--- src/rtl/tinychip_pkg.sv ---
// Shared types for the register-file write path.
// DATA_W / ADDR_W : register width and register address width (4 x 16 register file).
// wb_entry_t      : one pending register write (destination address plus value).
package tinychip_pkg;
  localparam int DATA_W = 16;
  localparam int ADDR_W = 2;

  typedef struct packed {
    logic [ADDR_W-1:0] addr;
    logic [DATA_W-1:0] data;
  } wb_entry_t;
endpackage

--- src/rtl/wb_fifo.sv ---
// Pending-write circular buffer for the writeback unit.
// Ports:
//   clk, reset          : clock, synchronous active-high reset
//   i_push, i_din       : enqueue one entry (ignored when full)
//   i_pop               : dequeue the head (ignored when empty)
//   o_head              : oldest entry
//   o_count             : occupancy, 0..DEPTH
//   o_rd_ptr            : physical slot of the head, so callers can walk entries by age
//   o_entries, o_valid  : every physical slot and whether it currently holds a pending write
module wb_fifo
  import tinychip_pkg::*;
#(
  parameter  int DEPTH = 4,
  localparam int PTR_W = $clog2(DEPTH),
  localparam int CNT_W = $clog2(DEPTH) + 1
) (
  input  logic                   clk,
  input  logic                   reset,
  input  logic                   i_push,
  input  logic                   i_pop,
  input  wb_entry_t              i_din,
  output wb_entry_t              o_head,
  output logic [CNT_W-1:0]       o_count,
  output logic [PTR_W-1:0]       o_rd_ptr,
  output wb_entry_t [DEPTH-1:0]  o_entries,
  output logic [DEPTH-1:0]       o_valid
);
  wb_entry_t [DEPTH-1:0] r_mem;
  logic [PTR_W-1:0]      r_wr_ptr;
  logic [PTR_W-1:0]      r_rd_ptr;
  logic [CNT_W-1:0]      r_count;
  logic                  w_push;
  logic                  w_pop;

  assign w_push = i_push && (r_count < CNT_W'(DEPTH));
  assign w_pop  = i_pop  && (r_count != '0);

  // Pointers wrap naturally because DEPTH is a power of two.
  always_ff @(posedge clk) begin
    if (reset) begin
      r_wr_ptr <= '0;
      r_rd_ptr <= '0;
      r_count  <= '0;
    end else begin
      if (w_push) r_wr_ptr <= r_wr_ptr + 1'b1;
      if (w_pop)  r_rd_ptr <= r_rd_ptr + 1'b1;
      case ({w_push, w_pop})
        2'b10:   r_count <= r_count + 1'b1;
        2'b01:   r_count <= r_count - 1'b1;
        default: r_count <= r_count;
      endcase
    end
  end

  // Storage needs no reset: slot contents only matter while o_valid says so.
  always_ff @(posedge clk) begin
    if (w_push) r_mem[r_wr_ptr] <= i_din;
  end

  assign o_head    = r_mem[r_rd_ptr];
  assign o_count   = r_count;
  assign o_rd_ptr  = r_rd_ptr;
  assign o_entries = r_mem;

  // A slot is live when its distance from the head is below the occupancy.
  for (genvar j = 0; j < DEPTH; j++) begin : g_vld
    logic [PTR_W-1:0] w_age;
    assign w_age      = PTR_W'(j) - r_rd_ptr;
    assign o_valid[j] = ({1'b0, w_age} < r_count);
  end
endmodule

--- src/rtl/reg_writeback_unit.sv ---
// Write-side front end of the 4x16 register file. Results are queued in wb_fifo and
// drained onto the shared reg1/write/write_data port whenever decode is not reading
// through reg1; if decode hogs reg1 for STALL_MAX cycles with work pending, the next
// cycle forces a drain and raises rd_stall so decode retries. Pending values are
// forwarded to decode on both read ports.
// Ports:
//   clk, reset                       : clock, synchronous active-high reset
//   res_valid/res_ready/res_addr/res_data : result bus (valid/ready handshake)
//   rd_req, rd_addr1, rd_addr2       : decode read request and addresses
//   rd_stall                         : decode's reg1 read was pre-empted this cycle
//   rf_reg1, rf_write, rf_write_data : register file shared port
//   byp_hit1/2, byp_data1/2          : youngest pending value for rd_addr1/2
//   pending                          : FIFO occupancy
module reg_writeback_unit
  import tinychip_pkg::*;
#(
  parameter  int DEPTH     = 4,
  parameter  int STALL_MAX = 3,
  localparam int CNT_W     = $clog2(DEPTH) + 1
) (
  input  logic              clk,
  input  logic              reset,
  input  logic              res_valid,
  output logic              res_ready,
  input  logic [ADDR_W-1:0] res_addr,
  input  logic [DATA_W-1:0] res_data,
  input  logic              rd_req,
  input  logic [ADDR_W-1:0] rd_addr1,
  input  logic [ADDR_W-1:0] rd_addr2,
  output logic              rd_stall,
  output logic [ADDR_W-1:0] rf_reg1,
  output logic              rf_write,
  output logic [DATA_W-1:0] rf_write_data,
  output logic              byp_hit1,
  output logic [DATA_W-1:0] byp_data1,
  output logic              byp_hit2,
  output logic [DATA_W-1:0] byp_data2,
  output logic [CNT_W-1:0]  pending
);
  localparam int PTR_W = $clog2(DEPTH);
  localparam int SC_W  = $clog2(STALL_MAX + 1);

  wb_entry_t             w_head;
  wb_entry_t             w_din;
  wb_entry_t [DEPTH-1:0] w_entries;
  logic [DEPTH-1:0]      w_valid;
  logic [CNT_W-1:0]      w_count;
  logic [PTR_W-1:0]      w_rd_ptr;
  logic                  w_empty;
  logic                  w_forced;
  logic                  w_drain;
  logic                  w_push;
  logic                  w_hit1;
  logic                  w_hit2;
  logic [DATA_W-1:0]     w_data1;
  logic [DATA_W-1:0]     w_data2;
  logic [SC_W-1:0]       r_scnt;

  assign w_empty  = (w_count == '0);
  // Budget exhausted: this cycle the write port wins over decode's read.
  assign w_forced = !reset && !w_empty && rd_req && (r_scnt == SC_W'(STALL_MAX));
  assign w_drain  = !reset && !w_empty && (!rd_req || w_forced);

  // Full blocks enqueue even when a drain frees a slot this same cycle.
  assign res_ready = !reset && (w_count < CNT_W'(DEPTH));
  assign w_push    = res_valid && res_ready;
  assign w_din     = '{addr: res_addr, data: res_data};

  wb_fifo #(.DEPTH(DEPTH)) u_fifo (
    .clk       (clk),
    .reset     (reset),
    .i_push    (w_push),
    .i_pop     (w_drain),
    .i_din     (w_din),
    .o_head    (w_head),
    .o_count   (w_count),
    .o_rd_ptr  (w_rd_ptr),
    .o_entries (w_entries),
    .o_valid   (w_valid)
  );

  always_ff @(posedge clk) begin
    if (reset || w_empty || w_drain) r_scnt <= '0;
    else if (rd_req)                 r_scnt <= r_scnt + 1'b1;
  end

  assign rf_write      = w_drain;
  assign rf_reg1       = w_drain ? w_head.addr : rd_addr1;
  assign rf_write_data = w_drain ? w_head.data : '0;
  assign rd_stall      = w_forced;
  assign pending       = reset ? '0 : w_count;

  // Walk oldest to youngest so the last match is the youngest pending write.
  // The head being drained this cycle is still live; the incoming result is not.
  always_comb begin
    logic [PTR_W-1:0] idx;
    w_hit1  = 1'b0;
    w_hit2  = 1'b0;
    w_data1 = '0;
    w_data2 = '0;
    idx     = '0;
    for (int i = 0; i < DEPTH; i++) begin
      idx = w_rd_ptr + PTR_W'(i);
      if (w_valid[idx] && w_entries[idx].addr == rd_addr1) begin
        w_hit1  = 1'b1;
        w_data1 = w_entries[idx].data;
      end
      if (w_valid[idx] && w_entries[idx].addr == rd_addr2) begin
        w_hit2  = 1'b1;
        w_data2 = w_entries[idx].data;
      end
    end
  end

  assign byp_hit1  = !reset && w_hit1;
  assign byp_hit2  = !reset && w_hit2;
  assign byp_data1 = byp_hit1 ? w_data1 : '0;
  assign byp_data2 = byp_hit2 ? w_data2 : '0;
endmodule

--- config.mk ---
export PLATFORM = ihp-sg13g2
export DESIGN_NAME = reg_writeback_unit
export DESIGN_NICKNAME = d
export VERILOG_FILES = /design/src/rtl/tinychip_pkg.sv /design/src/rtl/wb_fifo.sv /design/src/rtl/reg_writeback_unit.sv
export SDC_FILE = /design/constraint.sdc
export NUM_CORES = 1
export LEC_CHECK = 0
export ABC_AREA = 1
export BUFFER_PORTS_ARGS = -buffer_cell sg13g2_buf_4
export CAP_MARGIN = 25
export CORE_MARGIN = 22
export CORE_UTILIZATION = 45
export CTS_BUF_LIST = sg13g2_buf_4 sg13g2_buf_8
export CTS_CLUSTER_SIZE = 6
export DETAILED_ROUTE_END_ITERATION = 6
export SETUP_SLACK_MARGIN = 0.5
export SYNTH_ARGS = -nofsm -noshare
export SYNTH_HDL_FRONTEND = slang
export SYNTH_SLANG_ARGS = --single-unit
--- constraint.sdc ---
create_clock -name clk -period 4.31 [get_ports clk]
set_input_delay 0.862 -clock clk [delete_from_list [all_inputs] [get_ports clk]]
set_output_delay 0.862 -clock clk [all_outputs]
set_load 0.01 [all_outputs]
==> results.py, run 1 <==
metrics = {
    "power": {
        "swShare_pct": 39.79,
        "internal-power_w": 0.002453,
        "pwr-share-seq_pct": 35.4,
        "p_leak_nw": 821.1,
        "p_clk_share_pct": 12.5,
        "power_switching_w": 0.001621,
        "power.total_w": 0.004075,
        "combPwrFrac_pct": 52.0,
        "ir_worst_vdd_mv": 6.674,
        "power_density_nw_per_um2": 277.5,
    },
    "placement": {
        "gp_congestion": 0.5383,
        "hpwlAfterDp_mm": 22.59,
        "io_buffer_count": 83,
    },
    "cts": {
        "post-cts-setup-buffers": 0,
        "cts.sink_count": 81,
        "ctsHtreeMaxLevel": 4,
        "cts_root_buf": "buf_8",
        "cts_hold_buf": 0,
        "cts_tree": "done",
        "cts_buffers": 17,
        "clock_latency_ns": 0.23,
        "clock_path_buffers": 2,
        "clkTransAtPathRegs_ns": 0.03,
        "cts.repair.resized": 0,
    },
    "worst_setup_path": {
        "critPathKind": "register to output port",
        "path_common_cell": "buf_1",
        "worst-path-buf-inv": 10,
        "cp-start-kind": "register",
        "critPathRequiredTime_ns": 3.45,
        "critical_path_arrival_ns": 2.61,
        "cp_cell_sequence": "buf_1, buf_1, buf_1, buf_1, buf_1, buf_1, buf_1, buf_1, nand2_1, o21ai_1, nor2_1, a21o_1, inv_1, nand2_1, nand3_1, a21oi_1, nor2_2, buf_4",
        "max_stage_delay_ns": 0.25,
        "worstPathMaxFanout": 8,
        "cp-end-kind": "output port",
        "crit_family": "buffers and inverters",
        "cp_slowest_cell": "dfrbpq_1",
    },
    "sta": {
        "fin_crit_sh_pct": 80.46,
        "worst_pin_slew_ns": 0.3725,
        "hold_viol": 0,
        "relSlewSlack_pct": 85.14,
        "skew_ns": 0.004358,
        "rsz0062_at_grt": "false",
        "final.setup.tns_ns": 0,
        "drv_fanout": 1,
        "max_freq_mhz": 288.4,
        "drv_slew": 0,
        "setup_viol": 0,
        "min_period_ns": 3.468,
    },
    "yosys": {
        "avgSynthCellArea_um2": 11.38,
        "synth_top_area_share_pct": 31.81,
        "synth_area_leader_cell": "dfrbpq_1",
        "synth.area.top_cells": "dfrbpq_1 32%, nand2_1 18%, o21ai_1 14%, inv_1 5.1%, nor2_1 4.8%",
        "ys_ff_latch": 81,
        "yosysSeqAreaShare_pct": 31.81,
        "yosys_warnings": 1,
        "synth.most_common_cell": "nand2_1",
        "synthesis.area_um2": 12470,
        "synth_cell_types": 29,
        "synth_top_flop_cell": "dfrbpq_1",
        "synth_cells": 1096,
        "netlist_top_cells_count": "317 x nand2_1, 189 x o21ai_1, 118 x inv_1",
    },
    "layout": {
        "area_growth_pct": 17.75,
        "final_layout_size_suffix_gt1_share_pct": 12.61,
        "antenna_cells": 0,
        "layout.nets": 1329,
        "final_util_pct": 54.41,
    },
    "drt": {
        "avgViaCountPerCell": 5.291,
        "dr.pass1.iters": 4,
        "wire_per_inst_um": 20.26,
        "antenna_left": 0,
        "dr.first_iter.drc_count": 272,
        "num_vias": 6963,
        "route.detailed.drc": 0,
        "routed_wl_mm": 26.66,
    },
    "run_status": {
        "status": "complete, but fails checks",
        "violations": "max-fanout violations",
    },
    "job": {
        "cap_violations": 0,
    },
    "global_routing": {
        "grt_pass1_wl_mm": 42.02,
        "first_global_vias": 7215,
        "grt_overflow_total": 0,
        "antenna_found_initial": 0,
        "grt_max_degree": 17,
        "grt.total_usage_pct": 8.088,
    },
    "floorplan": {
        "die-height_um": 210.5,
        "n_tap_cell": 0,
        "die-area_um2": 44310,
        "num_rows": 43,
        "initial_core_util_pct": 46.21,
        "core_area_um2": 26990,
        "die_width_um": 210.5,
        "pin_count": 84,
    },
    "hold_path": {
        "hp-class": "register to register",
    },
}
-- final cells by class --
type,count,area (µm²)
Sequential cell,81,3968
Clock inverter,15,81.65
Inverter,124,700.4
Clock buffer,17,401.0
Timing Repair Buffer,183,1931
Multi-Input combinational cell,815,7018
Fill cell,1682,12310
Tie cell,81,587.9
-- through the flow --
stage | worst slack, ns | instances | hold WS (ns) | cell area [µm²]
finish | 0.8424 | 1316 | 0.2765 | 14690
floorplan | 1.811 | 1176 | 0.2482 | 13050
detailed placement | 1.146 | 1284 | 0.2709 | 14200
CTS | 0.8629 | 1316 | 0.2807 | 14690
global route | 0.5956 | 1316 | 0.2956 | 14690
global placement | 1.149 | 1284 | 0.2674 | 14200
-- power groups by stage --
stage	Clock [W]	Sequential, W	Combinational (W)
4_1_cts	0.000518	0.00145	0.00211
2_1_floorplan	0	0.00141	0.00163
3_5_place_dp	0	0.00146	0.00210
3_3_place_gp	0	0.00145	0.00207
6_report	0.000510	0.00144	0.00212
5_1_grt	0.000549	0.00147	0.00237
-- layout by cell type, fill, tap and decap left out, drive strengths merged --
master	n
nand2	341
buf	200
o21ai	189
inv	139
nor2	103
dfrbpq	81
tiehi	81
a21oi	60
nand3	41
nand2b	34
a21o	16
xnor2	15
nor3	6
mux2	4
nor2b	3
xor2	1
nor4	1
nand4	1
-- sequential cells by signal (all words and copies together) (netlist names) --
register,cells
u_fifo.r_wr_ptr,2
r_scnt,2
u_fifo.o_entries,72
u_fifo.o_rd_ptr,2
u_fifo.o_count,3
-- metal layers --
metal	wire length (µm)	vias up	global-route usage, %	share of wire, %
Metal5	0	-	0	0
Metal4	299	0	0	1.1
Metal3	14480	79	15.95	54
Metal2	11880	3031	16.31	45
Metal1	-	3853	-	-
-- final timing paths --
| kind | startpoint | end | slack, ns | cells after the start |
|---|---|---|---|---|
| max | u_fifo.o_rd_ptr[0]$_SDFFE_PP0P_ | byp_data2[9] | 0.84 | 18 |
| min | r_scnt[0]$_SDFFE_PP0P_ | r_scnt[0]$_SDFFE_PP0P_ | 0.28 | 1 |
| max reg2reg | u_fifo.o_rd_ptr[1]$_SDFFE_PP0P_ | u_fifo.o_count[0]$_SDFFE_PP0P_ | 2.35 | 13 |
| min reg2reg | r_scnt[0]$_SDFFE_PP0P_ | r_scnt[0]$_SDFFE_PP0P_ | 0.28 | 1 |
-- cells by family (layout without fill, tap and decap cells) --
logic type / count (synthesis) / in the layout / share of synthesized area, %
and+or+nand+nor: 530 / 530 / 33.54
AOI/OAI and AO/OA: 265 / 265 / 20.26
buffers and inverters: 199 / 339 / 11.87
DFF: 81 / 81 / 31.81
xor gates and xnor gates: 16 / 16 / 1.862
muxes: 4 / 4 / 0.5964
other: 1 / 81 / 0.05818
(Power assumes the default switching activity.)
==> run 2: changes to the inputs <==
==> constraint.sdc (replaced) <==
create_clock -name clk -period 3.5 [get_ports clk]
set_input_delay 0.7 -clock clk [delete_from_list [all_inputs] [get_ports clk]]
set_output_delay 0.7 -clock clk [all_outputs]
set_load 0.01 [all_outputs]
==> results.py, run 2 (same netlist as run 1, synthesis figures left out) <==
metrics = {
    "sta": {
        "final.setup.tns_ns": 0,
        "drv_fanout": 1,
        "fin_crit_sh_pct": 79.23,
        "worst_pin_slew_ns": 0.3725,
        "hold_viol": 0,
        "relSlewSlack_pct": 85.14,
        "setup_viol": 0,
        "rsz0062_at_grt": "false",
        "min_period_ns": 2.773,
        "skew_ns": 0.004342,
        "max_freq_mhz": 360.6,
        "setup_slack_ns": 0.7270,
        "drv_slew": 0,
    },
    "placement": {
        "dp_worst_setup_slack_ns": 0.7281,
        "gp_congestion": 0.5334,
        "io_buffer_count": 83,
        "hpwlAfterDp_mm": 22.64,
        "dp_cells": 1286,
    },
    "floorplan": {
        "die-height_um": 210.5,
        "num_rows": 43,
        "core_area_um2": 26990,
        "pin_count": 84,
        "n_tap_cell": 0,
        "die-area_um2": 44310,
        "initial_core_util_pct": 46.21,
        "die_width_um": 210.5,
    },
    "cts": {
        "clock_path_buffers": 2,
        "ctsHtreeMaxLevel": 4,
        "cts_buffers": 17,
        "clkTransAtPathRegs_ns": 0.04,
        "cts_root_buf": "buf_8",
        "cts.sink_count": 81,
        "clock_latency_ns": 0.23,
        "cts_hold_buf": 0,
        "cts_tree": "done",
    },
    "run_status": {
        "status": "complete, but fails checks",
        "violations": "max-fanout violations",
    },
    "layout": {
        "final_util_pct": 55.23,
        "antenna_cells": 0,
        "final_cell_mix": "316 x nand2_1, 189 x o21ai_1, 133 x inv_1",
        "final_layout_size_suffix_gt1_share_pct": 13.83,
        "area_growth_pct": 19.52,
        "layout.nets": 1351,
        "stdcell_count": 1338,
        "mostFrequentLayoutCell": "nand2_1",
        "largest_reg_flops": 72,
    },
    "worst_setup_path": {
        "worstPathMaxFanout": 8,
        "path_common_cell": "buf_2",
        "cp-end-kind": "output port",
        "cp_cell_sequence": "buf_2, buf_2, buf_1, o21ai_1, mux2_1, xnor2_1, nor2_1, nand2_1, inv_4, nor3_2, a21oi_2, buf_2, nand2_2, nor2_2, buf_4",
        "critPathKind": "register to output port",
        "r2r_cells": 16,
        "critPathRequiredTime_ns": 2.80,
        "cp-start-kind": "register",
        "max_stage_delay_ns": 0.21,
        "cp_slowest_cell": "dfrbpq_2",
        "critical_path_arrival_ns": 2.07,
    },
    "drt": {
        "dr.pass1.iters": 5,
        "wire_per_inst_um": 20.04,
        "antenna_left": 0,
        "route.detailed.drc": 0,
        "avgViaCountPerCell": 5.275,
        "dr.first_iter.drc_count": 266,
        "num_vias": 7058,
        "routed_wl_mm": 26.81,
    },
    "global_routing": {
        "grt_pass1_wl_mm": 41.26,
        "first_global_vias": 7144,
        "grt_overflow_total": 0,
        "grt.total_usage_pct": 7.954,
        "grt_max_degree": 17,
        "antenna_found_initial": 0,
    },
    "power": {
        "p_leak_nw": 814.8,
        "power.total_w": 0.005115,
        "ir_worst_vdd_mv": 7.053,
        "power_density_nw_per_um2": 343.1,
    },
    "hold_path": {
        "whs_path_depth": 1,
        "hp-class": "register to register",
    },
    "job": {
        "cap_violations": 0,
    },
}
==> run 2: power breakdown <==
group | internal (W) | total [W] | switching [W]
Sequential | 0.00165 | 0.00178 | 0.000133
Combinational | 0.00108 | 0.00271 | 0.00163
Clock | 0.000366 | 0.000626 | 0.000259
==> run 2: what timing repair did <==
item / 4_1_cts / 5_1_grt
pin swaps: 0 / 7
setup buffers: 0 / 20
endpoints found under the setup margin: 7 / 49
gates resized for setup: 1 / 20
==> run 2: cell type report <==
| type | instances | area, µm² |
|---|---|---|
| fillers | 1660 | 12090 |
| multi-input cells | 815 | 7022 |
| flip-flops and latches | 81 | 3970 |
| repair buffers | 205 | 2146 |
| inverters | 124 | 700.4 |
| tie cells | 81 | 587.9 |
| clock buffers | 17 | 401.0 |
| clock inverters | 15 | 81.65 |
==> run 2: routing by layer <==
metal / GRT usage [%] / wire length (µm) / vias up
Metal2: 15.75 / 11740 / 3048
Metal5: 0 / 2 / -
Metal4: 0 / 533 / 2
Metal3: 15.91 / 14530 / 104
Metal1: - / - / 3904
==> run 2: critical path, delay by kind of cell, from the launching register on <==
kind	cells	cell delay, ns
AO/OA/AOI/OAI	2	0.25
AND/OR/NAND/NOR	5	0.40
XOR/XNOR	1	0.10
flip-flops	1	0.21
multiplexers	1	0.15
buffers and inverters	6	0.74
==> run 2: through the flow <==
step                      instance area [µm²]  hold slack, ns
after global routing                    14910          0.3010
after detailed placement                14220          0.2742
after CTS                               14700          0.2841
after global placement                  14220          0.2689
final                                   14910          0.2806
after floorplan                         13050          0.2482
==> run 2: final timing paths <==
| check | from | endpoint | slack [ns] |
|---|---|---|---|
| setup / recovery | u_fifo.o_rd_ptr[0]$_SDFFE_PP0P_ | byp_data1[11] | 0.73 |
| hold / removal | r_scnt[0]$_SDFFE_PP0P_ | r_scnt[0]$_SDFFE_PP0P_ | 0.28 |
| setup reg to reg | u_fifo.o_rd_ptr[0]$_SDFFE_PP0P_ | u_fifo.o_count[0]$_SDFFE_PP0P_ | 1.82 |
| hold reg to reg | r_scnt[0]$_SDFFE_PP0P_ | r_scnt[0]$_SDFFE_PP0P_ | 0.28 |
==> run 3: changes to the inputs <==
--- a/config.mk
+++ b/config.mk
@@ -13,6 +13,7 @@
 export CTS_BUF_LIST = sg13g2_buf_4 sg13g2_buf_8
 export CTS_CLUSTER_SIZE = 6
 export DETAILED_ROUTE_END_ITERATION = 6
+export PLACE_DENSITY = 0.67
 export SETUP_SLACK_MARGIN = 0.5
 export SYNTH_ARGS = -nofsm -noshare
 export SYNTH_HDL_FRONTEND = slang
==> constraint.sdc (replaced) <==
create_clock -name clk -period 2.23 [get_ports clk]
set_input_delay 0.446 -clock clk [delete_from_list [all_inputs] [get_ports clk]]
set_output_delay 0.446 -clock clk [all_outputs]
set_load 0.01 [all_outputs]
==> results.py, run 3 (same netlist as run 1, synthesis figures left out) <==
metrics = {
    "placement": {
        "place_area_um2": 14380,
        "dp_cells": 1296,
        "gp_congestion": 0.5376,
        "hpwlAfterDp_mm": 22.74,
        "io_buffer_count": 83,
    },
    "floorplan": {
        "die-area_um2": 44310,
        "die-height_um": 210.5,
        "num_rows": 43,
        "die_width_um": 210.5,
        "n_tap_cell": 0,
        "core_area_um2": 26990,
        "pin_count": 84,
        "initial_core_util_pct": 46.21,
    },
    "global_routing": {
        "grt.total_usage_pct": 8.276,
        "antenna_found_initial": 0,
        "grt_pass1_wl_mm": 43.12,
        "grt_overflow_total": 0,
        "first_global_vias": 7370,
        "grt_max_degree": 17,
    },
    "cts": {
        "clock_path_buffers": 2,
        "ctsHtreeMaxLevel": 4,
        "cts.sink_count": 81,
        "clock_latency_ns": 0.23,
        "cts_root_buf": "buf_8",
        "cts_tree": "done",
        "clkTransAtPathRegs_ns": 0.03,
        "cts_buffers": 17,
    },
    "layout": {
        "final_util_pct": 57.42,
        "antenna_cells": 0,
        "stdcell_count": 1358,
        "fin_area_um2": 15500,
        "largest_reg_flops": 72,
        "fill_cells": 1665,
        "mostFrequentLayoutCell": "nand2_1",
        "final_layout_size_suffix_gt1_share_pct": 19.59,
        "final_cell_mix": "309 x nand2_1, 189 x o21ai_1, 133 x inv_1",
        "area_growth_pct": 24.26,
        "layout.nets": 1371,
    },
    "sta": {
        "worst_pin_slew_ns": 0.2791,
        "fin_crit_sh_pct": 102.4,
        "hold_viol": 0,
        "setup_slack_ns": -0.05290,
        "rsz0062_at_grt": "true",
        "drv_fanout": 1,
        "min_period_ns": 2.283,
        "setup_viol": 17,
        "max_freq_mhz": 438.0,
        "skew_ns": 0.007757,
        "drv_slew": 0,
        "final.setup.tns_ns": -0.5698,
        "relSlewSlack_pct": 88.87,
    },
    "worst_setup_path": {
        "cp_cell_sequence": "buf_2, o21ai_1, nand2_2, o21ai_1, xnor2_1, nor2_2, buf_2, nor2_2, buf_2, nand2_1, nand3_1, a21oi_1, nor2_1, buf_4",
        "crit_family": "simple AND/OR/NAND/NOR gates",
        "path_common_cell": "buf_2",
        "cp_slowest_cell": "dfrbpq_2",
        "critPathRequiredTime_ns": 1.78,
        "cp-end-kind": "output port",
        "max_stage_delay_ns": 0.21,
        "critPathKind": "register to output port",
        "ff2ff_setup_slack_ns": 0.70,
        "critical_path_arrival_ns": 1.84,
        "worstPathMaxFanout": 6,
        "worst-path-buf-inv": 4,
        "cp-start-kind": "register",
    },
    "hold_path": {
        "hp-class": "register to register",
    },
    "run_status": {
        "violations": "max-fanout violations, negative setup slack",
        "status": "complete, but fails checks",
    },
    "drt": {
        "dr.pass1.iters": 5,
        "dr.first_iter.drc_count": 243,
        "num_vias": 7075,
        "routed_wl_mm": 27.69,
        "avgViaCountPerCell": 5.210,
        "route.detailed.drc": 0,
        "wire_per_inst_um": 20.39,
        "antenna_left": 0,
    },
    "job": {
        "cap_violations": 0,
    },
    "power": {
        "power.total_w": 0.008501,
        "p_leak_nw": 784.4,
        "power_density_nw_per_um2": 548.5,
        "ir_worst_vdd_mv": 9.387,
    },
}
run 3: cell types whose count changed in the layout (fill, tap and decap cells not counted), moves of 7 or more:
cell     previous run  this run
buf_1             105        80
nor2_2             21        32
buf_8              18        29
a21oi_2            12        27
nand2_1           316       309
nor2_1             82        71
a21oi_1            48        33
nand2_2            25        32
buf_2              14        40
buf_4              85        93
run 3: cell type report:
| type | instances | area (µm²) | share of cell area, % |
|---|---|---|---|
| Timing Repair Buffer | 225 | 2576 | 16.62 |
| Clock buffer | 17 | 401.0 | 2.587 |
| Clock inverter | 15 | 81.65 | 0.5267 |
| Inverter | 124 | 700.4 | 4.518 |
| Sequential cell | 81 | 3972 | 25.62 |
| Tie cell | 81 | 587.9 | 3.793 |
| Multi-Input combinational cell | 815 | 7181 | 46.33 |
run 3: path summary, 6_finish.rpt:
kind                                                 startpoint                            end  cells after the start
worst max-delay path            u_fifo.o_rd_ptr[0]$_SDFFE_PP0P_                   byp_data1[3]                     14
worst min-delay path                     r_scnt[0]$_SDFFE_PP0P_         r_scnt[0]$_SDFFE_PP0P_                      1
worst max register to register   u_fifo.o_count[2]$_SDFFE_PP0P_  u_fifo.o_entries[1]$_DFFE_PP_                      7
worst min register to register           r_scnt[0]$_SDFFE_PP0P_         r_scnt[0]$_SDFFE_PP0P_                      1
run 3: routing by layer:
metal   global-route usage [%]  share of wire [%]  vias to the layer above  routed length [µm]
Metal5                       0                  0                        -                   0
Metal4                 0.04989               0.98                        0                 270
Metal3                   16.15                 52                       65               14510
Metal2                   16.85                 47                     3066               12910
Metal1                       -                  -                     3944                   -
run 3: repair_timing:
action,in CTS,in global routing
hold buffers,0,0
setup buffers,19,11
setup endpoints to repair,54,54
pin swaps,10,14
gates resized for setup,65,34
run 3: where the power goes:
part / total (W) / switching [W] / internal, W
sequential: 0.00280 / 0.000212 / 0.00258
combinational: 0.00472 / 0.00273 / 0.00199
clock: 0.000983 / 0.000407 / 0.000575
run 3: stage by stage:
step                      hold slack (ns)  setup WS [ns]
after floorplan                    0.2482         0.4292
after global placement             0.2623         0.1326
after detailed placement           0.2649         0.1028
after CTS                          0.2746        0.02097
after global routing               0.2806        -0.2171
final                              0.2692       -0.05290
